## config.mk

```make
export PLATFORM = ihp-sg13g2
export DESIGN_NAME = pc_context_scheduler_flat
export DESIGN_NICKNAME = d
export VERILOG_FILES = /design/src/rtl/pc_context_scheduler_if.sv /design/src/rtl/pc_context_scheduler.sv /design/src/flat_wrapper.sv
export SDC_FILE = /design/constraint.sdc
export NUM_CORES = 1
export LEC_CHECK = 0
export BUFFER_PORTS_ARGS = -buffer_cell sg13g2_buf_2
export CORE_ASPECT_RATIO = 0.8
export CORE_MARGIN = 30
export CORE_UTILIZATION = 30
export CTS_CLUSTER_SIZE = 4
export DETAILED_ROUTE_END_ITERATION = 8
export GPL_TIMING_DRIVEN = 0
export MAX_ROUTING_LAYER = Metal4
export PLACE_DENSITY_LB_ADDON = 0.1
export SLEW_MARGIN = 20
export SYNTH_ARGS = -nofsm -noshare
export SYNTH_HDL_FRONTEND = slang
export SYNTH_SLANG_ARGS = --single-unit
```

## constraint.sdc

```tcl
create_clock -name CLK -period 1.55 [get_ports CLK]
set_input_delay 0.31 -clock CLK [delete_from_list [all_inputs] [get_ports CLK]]
set_output_delay 0.31 -clock CLK [all_outputs]
set_load 0.02 [all_outputs]
```

## src/rtl/pc_context_scheduler_if.sv

```systemverilog
// pc_context_scheduler_if: PC-block side bus of the scheduler.
// slave = scheduler, master = PC block / OS / loader.
interface pc_context_scheduler_if #(
  parameter int NPROC = 4
) ();
  localparam int IW = $clog2(NPROC);

  logic             load_en;
  logic [IW-1:0]    load_id;
  logic [31:0]      load_pc;
  logic             retire;
  logic             io_stall;
  logic             proc_exit;
  logic             os_done;
  logic [31:0]      pc_current;
  logic             pc_load;
  logic [31:0]      pc_target;
  logic             in_program;
  logic [IW-1:0]    cur_id;
  logic             ctx_switch;
  logic [NPROC-1:0] valid;

  modport master (
    output load_en, load_id, load_pc, retire, io_stall,
    output proc_exit, os_done, pc_current,
    input  pc_load, pc_target, in_program, cur_id,
    input  ctx_switch, valid
  );

  modport slave (
    input  load_en, load_id, load_pc, retire, io_stall,
    input  proc_exit, os_done, pc_current,
    output pc_load, pc_target, in_program, cur_id,
    output ctx_switch, valid
  );
endinterface

```

## src/rtl/pc_context_scheduler.sv

```systemverilog
// pc_context_scheduler: time-slice PC sequencer between the OS
// handler and NPROC user processes, round-robin dispatch.
module pc_context_scheduler #(
  parameter int          NPROC    = 4,
  parameter int          QUANTUM  = 10,
  parameter logic [31:0] OS_ENTRY = 32'h0000_0000
) (
  input logic                   CLK,
  input logic                   reset,
  pc_context_scheduler_if.slave bus
);
  localparam int IW = $clog2(NPROC);

  typedef enum logic [1:0] {
    IDLE, DISPATCH, RUN, OS
  } state_t;

  state_t           state_q, state_d;
  logic [IW-1:0]    cur_id_q, cur_id_d;
  logic [7:0]       cnt_q, cnt_d;
  logic [NPROC-1:0] valid_q, valid_d;
  logic [31:0]      saved_pc_q [NPROC];
  logic [31:0]      saved_pc_d [NPROC];
  logic             pc_load_q, pc_load_d;
  logic [31:0]      pc_target_q, pc_target_d;
  logic             in_program_q, in_program_d;
  logic             ctx_switch_q, ctx_switch_d;

  logic             found;
  logic [IW-1:0]    sel;
  logic [IW-1:0]    srch_idx;
  logic             enter_os;
  logic             load_ok;

  // round-robin search: scan from far to near so nearest valid wins
  always_comb begin
    found    = 1'b0;
    sel      = cur_id_q;
    srch_idx = cur_id_q;
    for (int k = NPROC; k >= 1; k--) begin
      srch_idx = IW'((int'(cur_id_q) + k) % NPROC);
      if (valid_q[srch_idx]) begin
        found = 1'b1;
        sel   = srch_idx;
      end
    end
  end

  // next-state, slot table and registered output computation
  always_comb begin
    state_d      = state_q;
    cur_id_d     = cur_id_q;
    cnt_d        = cnt_q;
    valid_d      = valid_q;
    saved_pc_d   = saved_pc_q;
    pc_load_d    = 1'b0;
    pc_target_d  = pc_target_q;
    in_program_d = in_program_q;
    ctx_switch_d = 1'b0;
    enter_os     = 1'b0;
    load_ok      = 1'b0;

    unique case (state_q)
      IDLE: begin
        in_program_d = 1'b0;
        if (|valid_q) state_d = DISPATCH;
      end
      DISPATCH: begin
        if (found) begin
          cur_id_d     = sel;
          pc_target_d  = saved_pc_q[sel];
          pc_load_d    = 1'b1;
          in_program_d = 1'b1;
          cnt_d        = 8'd0;
          state_d      = RUN;
        end else begin
          in_program_d = 1'b0;
          state_d      = IDLE;
        end
      end
      RUN: begin
        if (bus.retire && cnt_q != 8'hFF) cnt_d = cnt_q + 8'd1;
        if (bus.proc_exit) begin
          valid_d[cur_id_q] = 1'b0;
          enter_os          = 1'b1;
        end else if (cnt_q >= 8'(QUANTUM) && !bus.io_stall) begin
          saved_pc_d[cur_id_q] = bus.pc_current;
          enter_os             = 1'b1;
        end
      end
      OS: begin
        if (bus.os_done) state_d = DISPATCH;
      end
      default: state_d = IDLE;
    endcase

    if (enter_os) begin
      pc_target_d  = OS_ENTRY;
      pc_load_d    = 1'b1;
      ctx_switch_d = 1'b1;
      in_program_d = 1'b0;
      state_d      = OS;
    end

    // the running slot's PC lives in the PC block, so loads to it drop
    load_ok = bus.load_en &&
              !(state_q == RUN && bus.load_id == cur_id_q);
    if (load_ok) begin
      valid_d[bus.load_id]    = 1'b1;
      saved_pc_d[bus.load_id] = bus.load_pc;
    end
  end

  // state and output registers
  always_ff @(posedge CLK or negedge reset) begin
    if (!reset) begin
      state_q      <= IDLE;
      cur_id_q     <= '0;
      cnt_q        <= 8'd0;
      valid_q      <= '0;
      pc_load_q    <= 1'b0;
      pc_target_q  <= 32'd0;
      in_program_q <= 1'b0;
      ctx_switch_q <= 1'b0;
      for (int i = 0; i < NPROC; i++) saved_pc_q[i] <= 32'd0;
    end else begin
      state_q      <= state_d;
      cur_id_q     <= cur_id_d;
      cnt_q        <= cnt_d;
      valid_q      <= valid_d;
      pc_load_q    <= pc_load_d;
      pc_target_q  <= pc_target_d;
      in_program_q <= in_program_d;
      ctx_switch_q <= ctx_switch_d;
      for (int i = 0; i < NPROC; i++) saved_pc_q[i] <= saved_pc_d[i];
    end
  end

  assign bus.pc_load    = pc_load_q;
  assign bus.pc_target  = pc_target_q;
  assign bus.in_program = in_program_q;
  assign bus.cur_id     = cur_id_q;
  assign bus.ctx_switch = ctx_switch_q;
  assign bus.valid      = valid_q;
endmodule

```

## src/flat_wrapper.sv

```systemverilog
// flat-port wrapper written by rule: the top's interface ports become plain ports
module pc_context_scheduler_flat 
#(
  parameter int          NPROC    = 4,
  parameter int          QUANTUM  = 10,
  parameter logic [31:0] OS_ENTRY = 32'h0000_0000
)
  (CLK, reset, bus_load_en, bus_load_id, bus_load_pc, bus_retire, bus_io_stall, bus_proc_exit, bus_os_done, bus_pc_current, bus_pc_load, bus_pc_target, bus_in_program, bus_cur_id, bus_ctx_switch, bus_valid);
  pc_context_scheduler_if #(.NPROC(NPROC)) bus_i ();
  input logic CLK;
  input logic reset;
  input wire logic [$bits(bus_i.load_en)-1:0] bus_load_en;
  input wire logic [$bits(bus_i.load_id)-1:0] bus_load_id;
  input wire logic [$bits(bus_i.load_pc)-1:0] bus_load_pc;
  input wire logic [$bits(bus_i.retire)-1:0] bus_retire;
  input wire logic [$bits(bus_i.io_stall)-1:0] bus_io_stall;
  input wire logic [$bits(bus_i.proc_exit)-1:0] bus_proc_exit;
  input wire logic [$bits(bus_i.os_done)-1:0] bus_os_done;
  input wire logic [$bits(bus_i.pc_current)-1:0] bus_pc_current;
  output wire logic [$bits(bus_i.pc_load)-1:0] bus_pc_load;
  output wire logic [$bits(bus_i.pc_target)-1:0] bus_pc_target;
  output wire logic [$bits(bus_i.in_program)-1:0] bus_in_program;
  output wire logic [$bits(bus_i.cur_id)-1:0] bus_cur_id;
  output wire logic [$bits(bus_i.ctx_switch)-1:0] bus_ctx_switch;
  output wire logic [$bits(bus_i.valid)-1:0] bus_valid;
  assign bus_i.load_en = bus_load_en;
  assign bus_i.load_id = bus_load_id;
  assign bus_i.load_pc = bus_load_pc;
  assign bus_i.retire = bus_retire;
  assign bus_i.io_stall = bus_io_stall;
  assign bus_i.proc_exit = bus_proc_exit;
  assign bus_i.os_done = bus_os_done;
  assign bus_i.pc_current = bus_pc_current;
  assign bus_pc_load = bus_i.pc_load;
  assign bus_pc_target = bus_i.pc_target;
  assign bus_in_program = bus_i.in_program;
  assign bus_cur_id = bus_i.cur_id;
  assign bus_ctx_switch = bus_i.ctx_switch;
  assign bus_valid = bus_i.valid;
  pc_context_scheduler #(.NPROC(NPROC), .QUANTUM(QUANTUM), .OS_ENTRY(OS_ENTRY)) u_core (.CLK(CLK), .reset(reset), .bus(bus_i));
endmodule
```

==> results of run 1 <==
through the flow:
stage	total power [mW]	instances	cell area [µm²]	utilization	worst slack [ps]
4_1_cts	19.79	1258	21030	0.3723	1.714
3_5_place_dp	14.52	1178	18920	0.3349	-675.4
2_1_floorplan	12.19	967	17180	-	228.7
5_1_grt	21.24	1266	21550	0.3815	-26.03
3_3_place_gp	14.22	1080	18210	0.3223	-1533
6_report	20.35	1266	21550	0.3815	47.28
sequential cells by signal (all words and copies together), names as in the netlist:
signal	cells
u_core.cnt_q	8
u_core.bus.valid	4
u_core.bus.in_program	1
u_core.saved_pc_q	128
u_core.bus.cur_id	2
u_core.bus.ctx_switch	1
u_core.bus.pc_target	32
u_core.bus.pc_load	1
u_core.state_q	2
where the power goes:
part           internal [mW]  switching [mW]
registers               8.14           0.521
clock network           3.09            1.60
logic                   3.61            3.38
total                   14.8            5.50
critical path, stage by stage, from the launching register on:
cell and delay (ps):
dfrbpq_2 190, buf_8 80, nor2b_2 160, a21oi_2 50, a221oi_1 170, buf_4 170, buf_8 100, buf_8 80
buf_16 80, mux2_1 160, a22oi_1 70, o21ai_1 70
cell usage after synthesis, types with 10 or more instances:
library cell and n:
a21oi_1 137, a22oi_1 32, and2_1 100, buf_1 27
buf_2 14, buf_4 10, buf_8 23, dfrbpq_1 179
mux2_1 96, nand2_1 106, nor2_1 12, nor2b_1 36
o21ai_1 137
final cells by class:
cell class,count,area share
Clock inverter,13,0.003283
Multi-Input combinational cell,703,0.3366
Sequential cell,179,0.4076
Inverter,8,0.002020
Clock buffer,49,0.06979
Buffer,76,0.05691
Timing Repair Buffer,238,0.1238
metal layers:
metal   global-route usage  part of all wire  vias to the layer above  wire length, µm
Metal1                   -                 -                     4106                -
Metal5                   -                 0                        -                0
Metal4                   0             0.010                        0              545
Metal3              0.1425              0.50                      117            26880
Metal2              0.1698              0.49                     3870            26210
logic make-up (layout without fill, tap and decap cells):
logic type / count (synthesis) / count (layout) / synth area share
simple gates: 290 / 290 / 0.1450
buf+inv: 85 / 384 / 0.06928
compound gates: 311 / 311 / 0.1688
mux: 96 / 96 / 0.1014
xor+xnor: 6 / 6 / 0.005070
flops: 179 / 179 / 0.5104
repair_timing:
action	CTS	global route
setup buffers	19	8
gates resized for setup	90	73
endpoints found under the setup margin	143	138
pin swaps	6	7
worst min-delay path by stage:
stage                                startpoint                     to  slack [ps]  cells past startpoint
final                           bus_load_pc[21]  u_core.saved_pc_q[85]         120                      3
after global placement    u_core.bus.in_program  u_core.bus.in_program         300                      2
after detailed placement        u_core.cnt_q[7]        u_core.cnt_q[7]         300                      2
after global routing             bus_load_pc[4]  u_core.saved_pc_q[36]          80                      3
after CTS                       bus_load_pc[24]  u_core.saved_pc_q[88]          80                      3
after floorplan                 u_core.cnt_q[7]        u_core.cnt_q[7]         270                      2
==> metrics.txt, run 1 <==
clock tree buffer depth=3; reg2reg path depth=11; Hold WS=116.8 ps; TNS Setup=0 ps; Worst Setup Start Kind=flip-flop; initial drt markers=375; area of the multi-input gates=7254 µm²; area leader, netlist=dfrbpq_1; # hold bufs at CTS=0; final net count=between 1000 and 1500; Post-Syn Nets=1040; DIE AREA=89760 µm²; Pleak=2331 nW; max-cap violation count=0; Boundary Pins=between 100 and 150; syn avg cell area=17.77 µm²; Die Height=274.0 µm; Die X-Extent=roughly 330 µm; power density over cell area=approximately 940 nW/µm²; Initial Utilization=0.3041; clk_skew=5.027 ps; Area growth syn-to-layout=25.45%; Setup Viol. Count Final=0; vias in the first global route=8827; fin crit share=0.9695; Post-Route WL=53630 µm; f_max=665.5 MHz; n_diodes=0; largest net degree at the start of global routing=17; Synth Warn #=1; status=finished, violations left; Critical Path End Type=flip-flop; violated checks=fanout limit; CTS buffer count=49; largest cells by area after synthesis=dfrbpq_1 51%, mux2_1 10%, a21oi_1 7.2%, o21ai_1 7.2%, and2_1 5.3%; crit path to=u_core.bus.pc_target[30]; commonest non-fill, non-tap cell in the layout=dfrbpq_1; GRT overflow=0; max-slew violations=0; Seq cells post-synth=179; CTS tree=built; share of the synthesized area in the top cell type=0.5104; Rows=56; First-pass DRT Iterations=4; Post-Syn Instances=967; final RePlAce weighted congestion=a little over 0.6; H-tree depth=5; worst setup path start=u_core.bus.cur_id[0]; Reg2Reg Capture Point=u_core.bus.pc_target[30]; Syn Std Cell Area=17180 µm²; clock latency at the later pin of the worst-skew pair=380 ps; total core area=56490 µm²; worst path required time=1800 ps; Worst R2R Start=u_core.bus.cur_id[0]; port bufs=about 110; vias per cell=6.393; DP HPWL=41140 µm; register area=8785 µm²; clk root buf=buf_8; Avg WL per Cell=42.36 µm; Antenna Nets Post-Route=0; CTS sink count=179; WS Path Type=reg2reg; first-pass GRT wire length=~76000 µm; Residual DRC=0; antenna violations before repair=0; share of cells above drive strength 1=0.2567; Final Critical Period=1503 ps; via count=8093; Primary FF master, synth=dfrbpq_1; Tapcell Cnt=0; Worst Hold Class=in2reg; reg-to-reg slack, setup=50 ps; hold violation count in the final report=0; Crit path arrival time=~1800 ps; Total Routing Usage GR=0.1070; synth unique cells=34; Worst-Margin Slew=271.6 ps; sequential-to-total area share from yosys stat=0.5104; most frequent cells in the layout=170 x dfrbpq_1, 156 x buf_2, 137 x o21ai_1; worst vdd ir=16.43 mV; CP max FO=8; RSZ-0062 raised after global routing=true; clock transition at the registers of the reported paths=30 ps; pins over their fanout limit=1; Max-slew headroom=0.8917; Layout fillers=3595
Power figures use the tool's default switching activity.
==> inputs of run 2 (changes only) <==
- ABC_AREA: not set -> 1
==> run 2 against run 1 <==
The run ends with fanout limit, setup timing unresolved; register-to-register slack worse by 240 ps; total power is 36% higher; hold slack better by 39 ps; setup slack worse by 240 ps; sequential share of layout area is 4.0 points lower; non-clock buffer count is 73 higher; global-route usage is 0.40 points higher; largest cell class unchanged; clock skew is 2.6 ps higher; synthesized cell count is 10% higher; first-iteration DRC count is 38% higher.
==> metrics.txt, run 2 <==
status=finished, violations left; violated checks=fanout limit, setup timing; Crit path arrival time=2000 ps (+250 ps); critical path cell sequence=buf_16 -> buf_16 -> nand2_2 -> nand2_2 -> nand2_2 -> nor2b_2 -> nand3_1 -> buf_4 -> nand2_2 -> buf_16 -> buf_16 -> buf_16 -> buf_16 -> nand2_2 -> nand3_1 -> nand3_1 -> nand2_2; hold violation count in the final report=0 (unchanged); n_diodes=0 (unchanged); WS Path Type=reg2reg; internal cell power=19.02 mW (+28%); Worst R2R Start=u_core.bus.cur_id[0]; number of flip-flops in the largest register=128 (unchanged); sequential power share=0.321 (-0.105); Hold WS=156.2 ps (+39.49 ps); max-slew violations=0 (unchanged); GRT overflow=0 (unchanged); CP max-delay cell=dfrbpq_2; most frequent cells in the layout=176 x dfrbpq_1, 156 x inv_1, 147 x buf_2; Post-Syn Nets=1139 (+9.5%); Max-slew headroom=0.8935 (+0.001839); Setup Viol. Count Final=42 (+42); Antenna Nets Post-Route=0 (unchanged); H-tree depth=5 (unchanged); Top Layer Used=Metal4; Metal4 wire length=1268 µm (+130%); Initial Utilization=0.3043 (about the same); Primary FF master, synth=dfrbpq_1; First-pass DRT Iterations=4 (unchanged); Boundary Pins=114 (unchanged); vias in the first global route=9446 (+7.0%); clk root buf=buf_8; largest cells by area after synthesis=dfrbpq_1 51%, a22oi_1 8.2%, nand3_1 7.4%, o21ai_1 7.3%, nand2_1 5.0%; CP peak stage delay=210 ps (+20 ps); share of cells above drive strength 1=0.3391 (+0.08242); clk_skew=7.623 ps (+2.596 ps); Worst-Margin Slew=267.0 ps (-4.611 ps); CTS buffer count=49 (unchanged); CP max FO=8 (unchanged); area leader, netlist=dfrbpq_1; NetSw=8.651 mW (+57%); total core area=56590 µm² (+0.18%); TNS Setup=-5471 ps (-5471 ps); largest net degree at the start of global routing=17 (unchanged); Metal2 WL=26830 µm (+2.4%); fin crit share=1.126 (+0.1564); Pleak=2266 nW (-2.8%); Worst Hold Class=in2reg; Layout Cells excl Fill=1436 (+13%); reg-to-reg slack, setup=-200 ps (-240 ps); largest register by flop count=u_core.saved_pc_q; final net count=1498 (+13%); sequential-to-total area share from yosys stat=0.5093 (-0.001127); reg2reg path depth=17 (+6); Final Critical Period=1745 ps (+242.5 ps); syn avg cell area=16.16 µm² (-9.1%); Total Routing Usage GR=0.1110 (+0.003998); DP HPWL=43460 µm (+5.6%); CTS sink count=179 (unchanged); Die X-Extent=327.9 µm (about the same); vias per cell=6.263 (-2.0%); placed insts=1280 (+8.7%); clock power share=0.170 (-0.061); share of the synthesized area in the top cell type=0.5093 (-0.001127); commonest non-fill, non-tap cell in the layout=dfrbpq_1; Die Height=274.3 µm (about the same); port bufs=113 (unchanged); final worst slack=-195.2 ps (-242.5 ps); worst vdd ir=18.32 mV (+12%); antenna violations before repair=0 (unchanged); Critical Path End Type=flip-flop; Combinational Power Share=0.509 (+0.165); clock tree buffer depth=3 (unchanged); Tapcell Cnt=0 (unchanged); Residual DRC=0 (unchanged); initial drt markers=519 (+38%); Post-Route WL=56690 µm (+5.7%); worst path required time=1800 ps (about the same); power density over cell area=1158 nW/µm² (+23%); Reg2Reg Capture Point=u_core.bus.pc_target[31]; Synth Warn #=1 (unchanged); Seq cells post-synth=179 (unchanged); via count=8993 (+11%); DIE AREA=89940 µm² (+0.19%); Worst Setup Start Kind=flip-flop; RSZ-0062 raised after global routing=true; # hold bufs at CTS=0 (unchanged); Rows=56 (unchanged); Hold EP=u_core.saved_pc_q[109]; hold path depth=3 (unchanged); Avg WL per Cell=39.48 µm (-6.8%); first-pass GRT wire length=78450 µm (+3.3%); count leader, synth=dfrbpq_1; f_max=573.0 MHz (-14%); WL Metal3=28590 µm (+6.4%); synth unique cells=27 (-21%); Area growth syn-to-layout=38.77%; clock transition at the registers of the reported paths=30 ps (about the same); Area after DPL=18980 µm² (+0.34%); max-cap violation count=0 (unchanged); Sw Ratio=0.3126 (+0.04235); Post-Syn Instances=1066 (+10%); fin area=23900 µm² (+11%); CTS tree=built; Commonest cells post-synth=179 x dfrbpq_1, 149 x inv_1, 140 x nand3_1; pins over their fanout limit=1 (unchanged); final RePlAce weighted congestion=0.6352 (+2.0%); Syn Std Cell Area=17220 µm² (+0.24%); hold path start=bus_pc_current[13]; clock latency at the later pin of the worst-skew pair=380 ps (about the same)
-- run 2: changes by cell type in the layout (fill, tap and decap cells not counted), moves of 96 or more --
| cell | previous run | this run |
|---|---|---|
| inv_1 | 21 | 156 |
| nand3_1 | 2 | 140 |
| and2_1 | 100 | 3 |
| a22oi_1 | 32 | 130 |
| a21oi_1 | 136 | 7 |
| mux2_1 | 96 | 0 |
-- run 2: worst max path at each step --
stage | from | endpoint
2_1_floorplan | u_core.bus.cur_id[0] | u_core.bus.pc_target[10]
3_3_place_gp | reset | u_core.bus.pc_load
3_5_place_dp | u_core.bus.cur_id[0] | u_core.bus.pc_target[31]
4_1_cts | u_core.bus.cur_id[0] | u_core.bus.pc_target[31]
5_1_grt | u_core.bus.cur_id[0] | u_core.bus.pc_target[18]
6_report | u_core.bus.cur_id[0] | u_core.bus.pc_target[31]
-- run 2: through the flow --
step | total power, mW | utilization | worst slack (ps)
2_1_floorplan | 14.88 | - | 122.3
3_3_place_gp | 17.75 | 0.3224 | -1504
3_5_place_dp | 18.47 | 0.3354 | -1059
4_1_cts | 26.54 | 0.3943 | -181.3
5_1_grt | 28.98 | 0.4223 | -282.3
6_report | 27.67 | 0.4223 | -195.2
-- run 2: cell type report --
cell class | instances | area (µm²)
fill | 3451 | 32700
buffer | 74 | 1793
clock buffer | 49 | 1504
inverter | 157 | 925.3
multi-input combinational | 651 | 6294
sequential | 179 | 8774
clock inverter | 13 | 70.76
timing repair buffer | 313 | 4538
-- run 2: per-layer routing --
metal	track usage	vias to the layer above
Metal2	0.1725	4311
Metal1	-	4497
Metal3	0.1496	185
Metal4	0.001447	0
Metal5	-	-
-- run 2: power groups by stage --
stage / combinational (mW) / clock, mW / sequential (mW)
detailed placement: 9.58 / 0 / 8.89
floorplan: 5.84 / 0 / 9.04
CTS: 12.9 / 4.77 / 8.87
global placement: 8.82 / 0 / 8.93
global route: 15.0 / 4.97 / 8.99
finish: 14.1 / 4.71 / 8.88
-- run 2: logic make-up after synthesis --
group                     Yosys count  share of synthesized area
and+or+nand+nor                   369                     0.1889
buffers and inverters             236                     0.1394
AOI/OAI and AO/OA                 281                     0.1615
xor gates and xnor gates            1                  0.0008431
DFF                               179                     0.5093
-- run 2: timing repair --
item / 4_1_cts / 5_1_grt
setup buffers: 55 / 51
pin swaps: 52 / 62
endpoints found under the setup margin: 166 / 142
hold endpoints to repair: 0 / 0
gates resized for setup: 216 / 150
-- run 2: critical path, delay by kind of cell, from the launching register on --
family / cells / cell delay [ps]
DFF: 1 / 210
buffers and inverters: 7 / 590
and+or+nand+nor: 10 / 820
==> inputs of run 3 (changes only) <==
- clock period: 1.55 -> 2.2 ns (I/O delays scaled with it)
==> run 3 against run 2 <==
The run ends with fanout limit unresolved; non-clock buffer count shrank 92; first-iteration DRC count shrank 0.77%; sequential share of layout area grew 5.7 points; utilization shrank 5.7 points; setup slack gained 330 ps; via count shrank 4.1%; global-route usage shrank 0.20 points; cell area shrank 14%; clock power shrank 29%.
==> metrics.txt, run 3 (synthesis gave the netlist of run 2 again) <==
RSZ-0062 raised after global routing=false; Hold WS=286.9 ps (+130.7 ps); DP HPWL=43460 µm (unchanged); clock tree buffer depth=3 (unchanged); Total Routing Usage GR=0.1090 (-0.001999); Pwr Total=16.45 mW (-41%); H-tree depth=5 (unchanged); final worst slack=137.5 ps (+332.7 ps); n_diodes=0 (unchanged); Final Util=0.3651 (-0.05719); GRT overflow=0 (unchanged); CP max FO=8 (unchanged); via count=8627 (-4.1%); Worst Hold Class=in2reg; pre-CTS WS=-409.0 ps (+650.0 ps); First-pass DRT Iterations=4 (unchanged); share of cells above drive strength 1=0.2485 (-0.09062); pins over their fanout limit=1 (unchanged); largest register by flop count=u_core.saved_pc_q; violated checks=fanout limit; Boundary Pins=114 (unchanged); power density over cell area=796.0 nW/µm² (-31%); clk_skew=11.04 ps (+3.416 ps); number of flip-flops in the largest register=128 (unchanged); clock latency at the later pin of the worst-skew pair=380 ps (about the same); Reg2Reg Capture Point=u_core.bus.pc_target[31]; worst vdd ir=20.14 mV (+9.9%); final RePlAce weighted congestion=0.6352 (unchanged); clk root buf=buf_8; Tapcell Cnt=0 (unchanged); port bufs=113 (unchanged); largest net degree at the start of global routing=17 (unchanged); reg-to-reg slack, setup=140 ps (+330 ps); max-cap violation count=0 (unchanged); Die X-Extent=327.9 µm (unchanged); Setup Viol. Count Final=0 (-100%); CTS buffer count=49 (unchanged); status=finished, violations left; Worst Setup Start Kind=flip-flop; f_max=484.8 MHz (-15%); Area growth syn-to-layout=19.97%; most frequent cells in the layout=178 x dfrbpq_1, 162 x inv_1, 152 x buf_2; WS Path Type=reg2reg; crit path to=u_core.bus.pc_target[31]; Worst R2R Start=u_core.bus.cur_id[0]; Critical Path End Type=flip-flop; Antenna Nets Post-Route=0 (unchanged); worst setup path start=u_core.bus.cur_id[0]; fin crit share=0.9375 (-0.1884); Pleak=2370 nW (+4.6%); CTS tree=built; Worst-Margin Slew=315.5 ps (+48.51 ps); antenna violations before repair=0 (unchanged); clock transition at the registers of the reported paths=30 ps (about the same); initial drt markers=515 (-0.77%); total core area=56590 µm² (unchanged); final net count=1406 (-6.1%); Initial Utilization=0.3043 (unchanged); reg2reg path depth=17 (unchanged); commonest non-fill, non-tap cell in the layout=dfrbpq_1; Final Critical Period=2063 ps (+317.3 ps); first-pass GRT wire length=76700 µm (-2.2%); Avg WL per Cell=40.91 µm (+3.6%); hold path start=bus_pc_current[13]; vias per cell=6.419 (+2.5%); Max-slew headroom=0.8742 (-0.01935); vias in the first global route=9204 (-2.6%); CTS sink count=179 (unchanged); Post-Route WL=54980 µm (-3.0%); Crit path arrival time=2320 ps (+320 ps); Rows=56 (unchanged); max-slew violations=0 (unchanged); hold violation count in the final report=0 (unchanged); Die Height=274.3 µm (unchanged); worst path required time=2460 ps (+660 ps); DIE AREA=89940 µm² (unchanged); Residual DRC=0 (unchanged)
-- run 3: cell type report --
cell class              instances  area (µm²)
plain buffers                  79        1510
clock buffers                  49        1504
clock inverters                13       70.76
fillers                      3686       35930
inverters                     157       890.9
multi-input cells             651        6060
flip-flops and latches        179        8771
repair buffers                216        1856
-- run 3: worst min-delay path by stage --
stage                                        end  cells past startpoint
after global routing        u_core.saved_pc_q[5]                      3
after CTS                  u_core.saved_pc_q[17]                      3
final                     u_core.saved_pc_q[109]                      3
after detailed placement   u_core.bus.in_program                      2
after global placement     u_core.bus.in_program                      2
after floorplan           u_core.saved_pc_q[127]                      2
-- run 3: critical path: stages (launching register included) --
cell      delay [ps]
dfrbpq_2         220
buf_16            90
buf_2            110
nand2_2           70
nand2_2           90
nand2_2           40
nor2b_2          130
nand3_1          120
buf_4            120
nand2_2           80
buf_16            90
buf_4            160
buf_16           110
buf_4            130
nand2_1           70
nand3_1           40
nand3_1          210
nand2_2           60
-- run 3: metal layers --
metal / up-vias / wire length (µm) / GRT usage
Metal2: 4177 / 25670 / 0.1676
Metal5: - / 0 / -
Metal4: 0 / 1005 / 0.0007003
Metal3: 151 / 28310 / 0.1489
Metal1: 4299 / - / -
-- run 3: report_power, final --
part / internal, mW / total, mW / switching (mW)
clock network: 2.18 / 3.33 / 1.15
logic: 2.91 / 6.90 / 3.98
registers: 5.90 / 6.22 / 0.324
-- run 3: timing repair --
item,CTS,global route
setup buffers,1,1
pin swaps,2,2
gates resized for setup,25,6
hold buffers,0,0
setup endpoints to repair,37,28
gates cloned,0,0
-- run 3: through the flow --
step / instance area (µm²) / instances / TNS, ps
2_1_floorplan: 17220 / 1066 / 0
3_3_place_gp: 18250 / 1179 / -161720
3_5_place_dp: 18980 / 1280 / -10560
4_1_cts: 20610 / 1343 / 0
5_1_grt: 20660 / 1344 / 0
6_report: 20660 / 1344 / 0
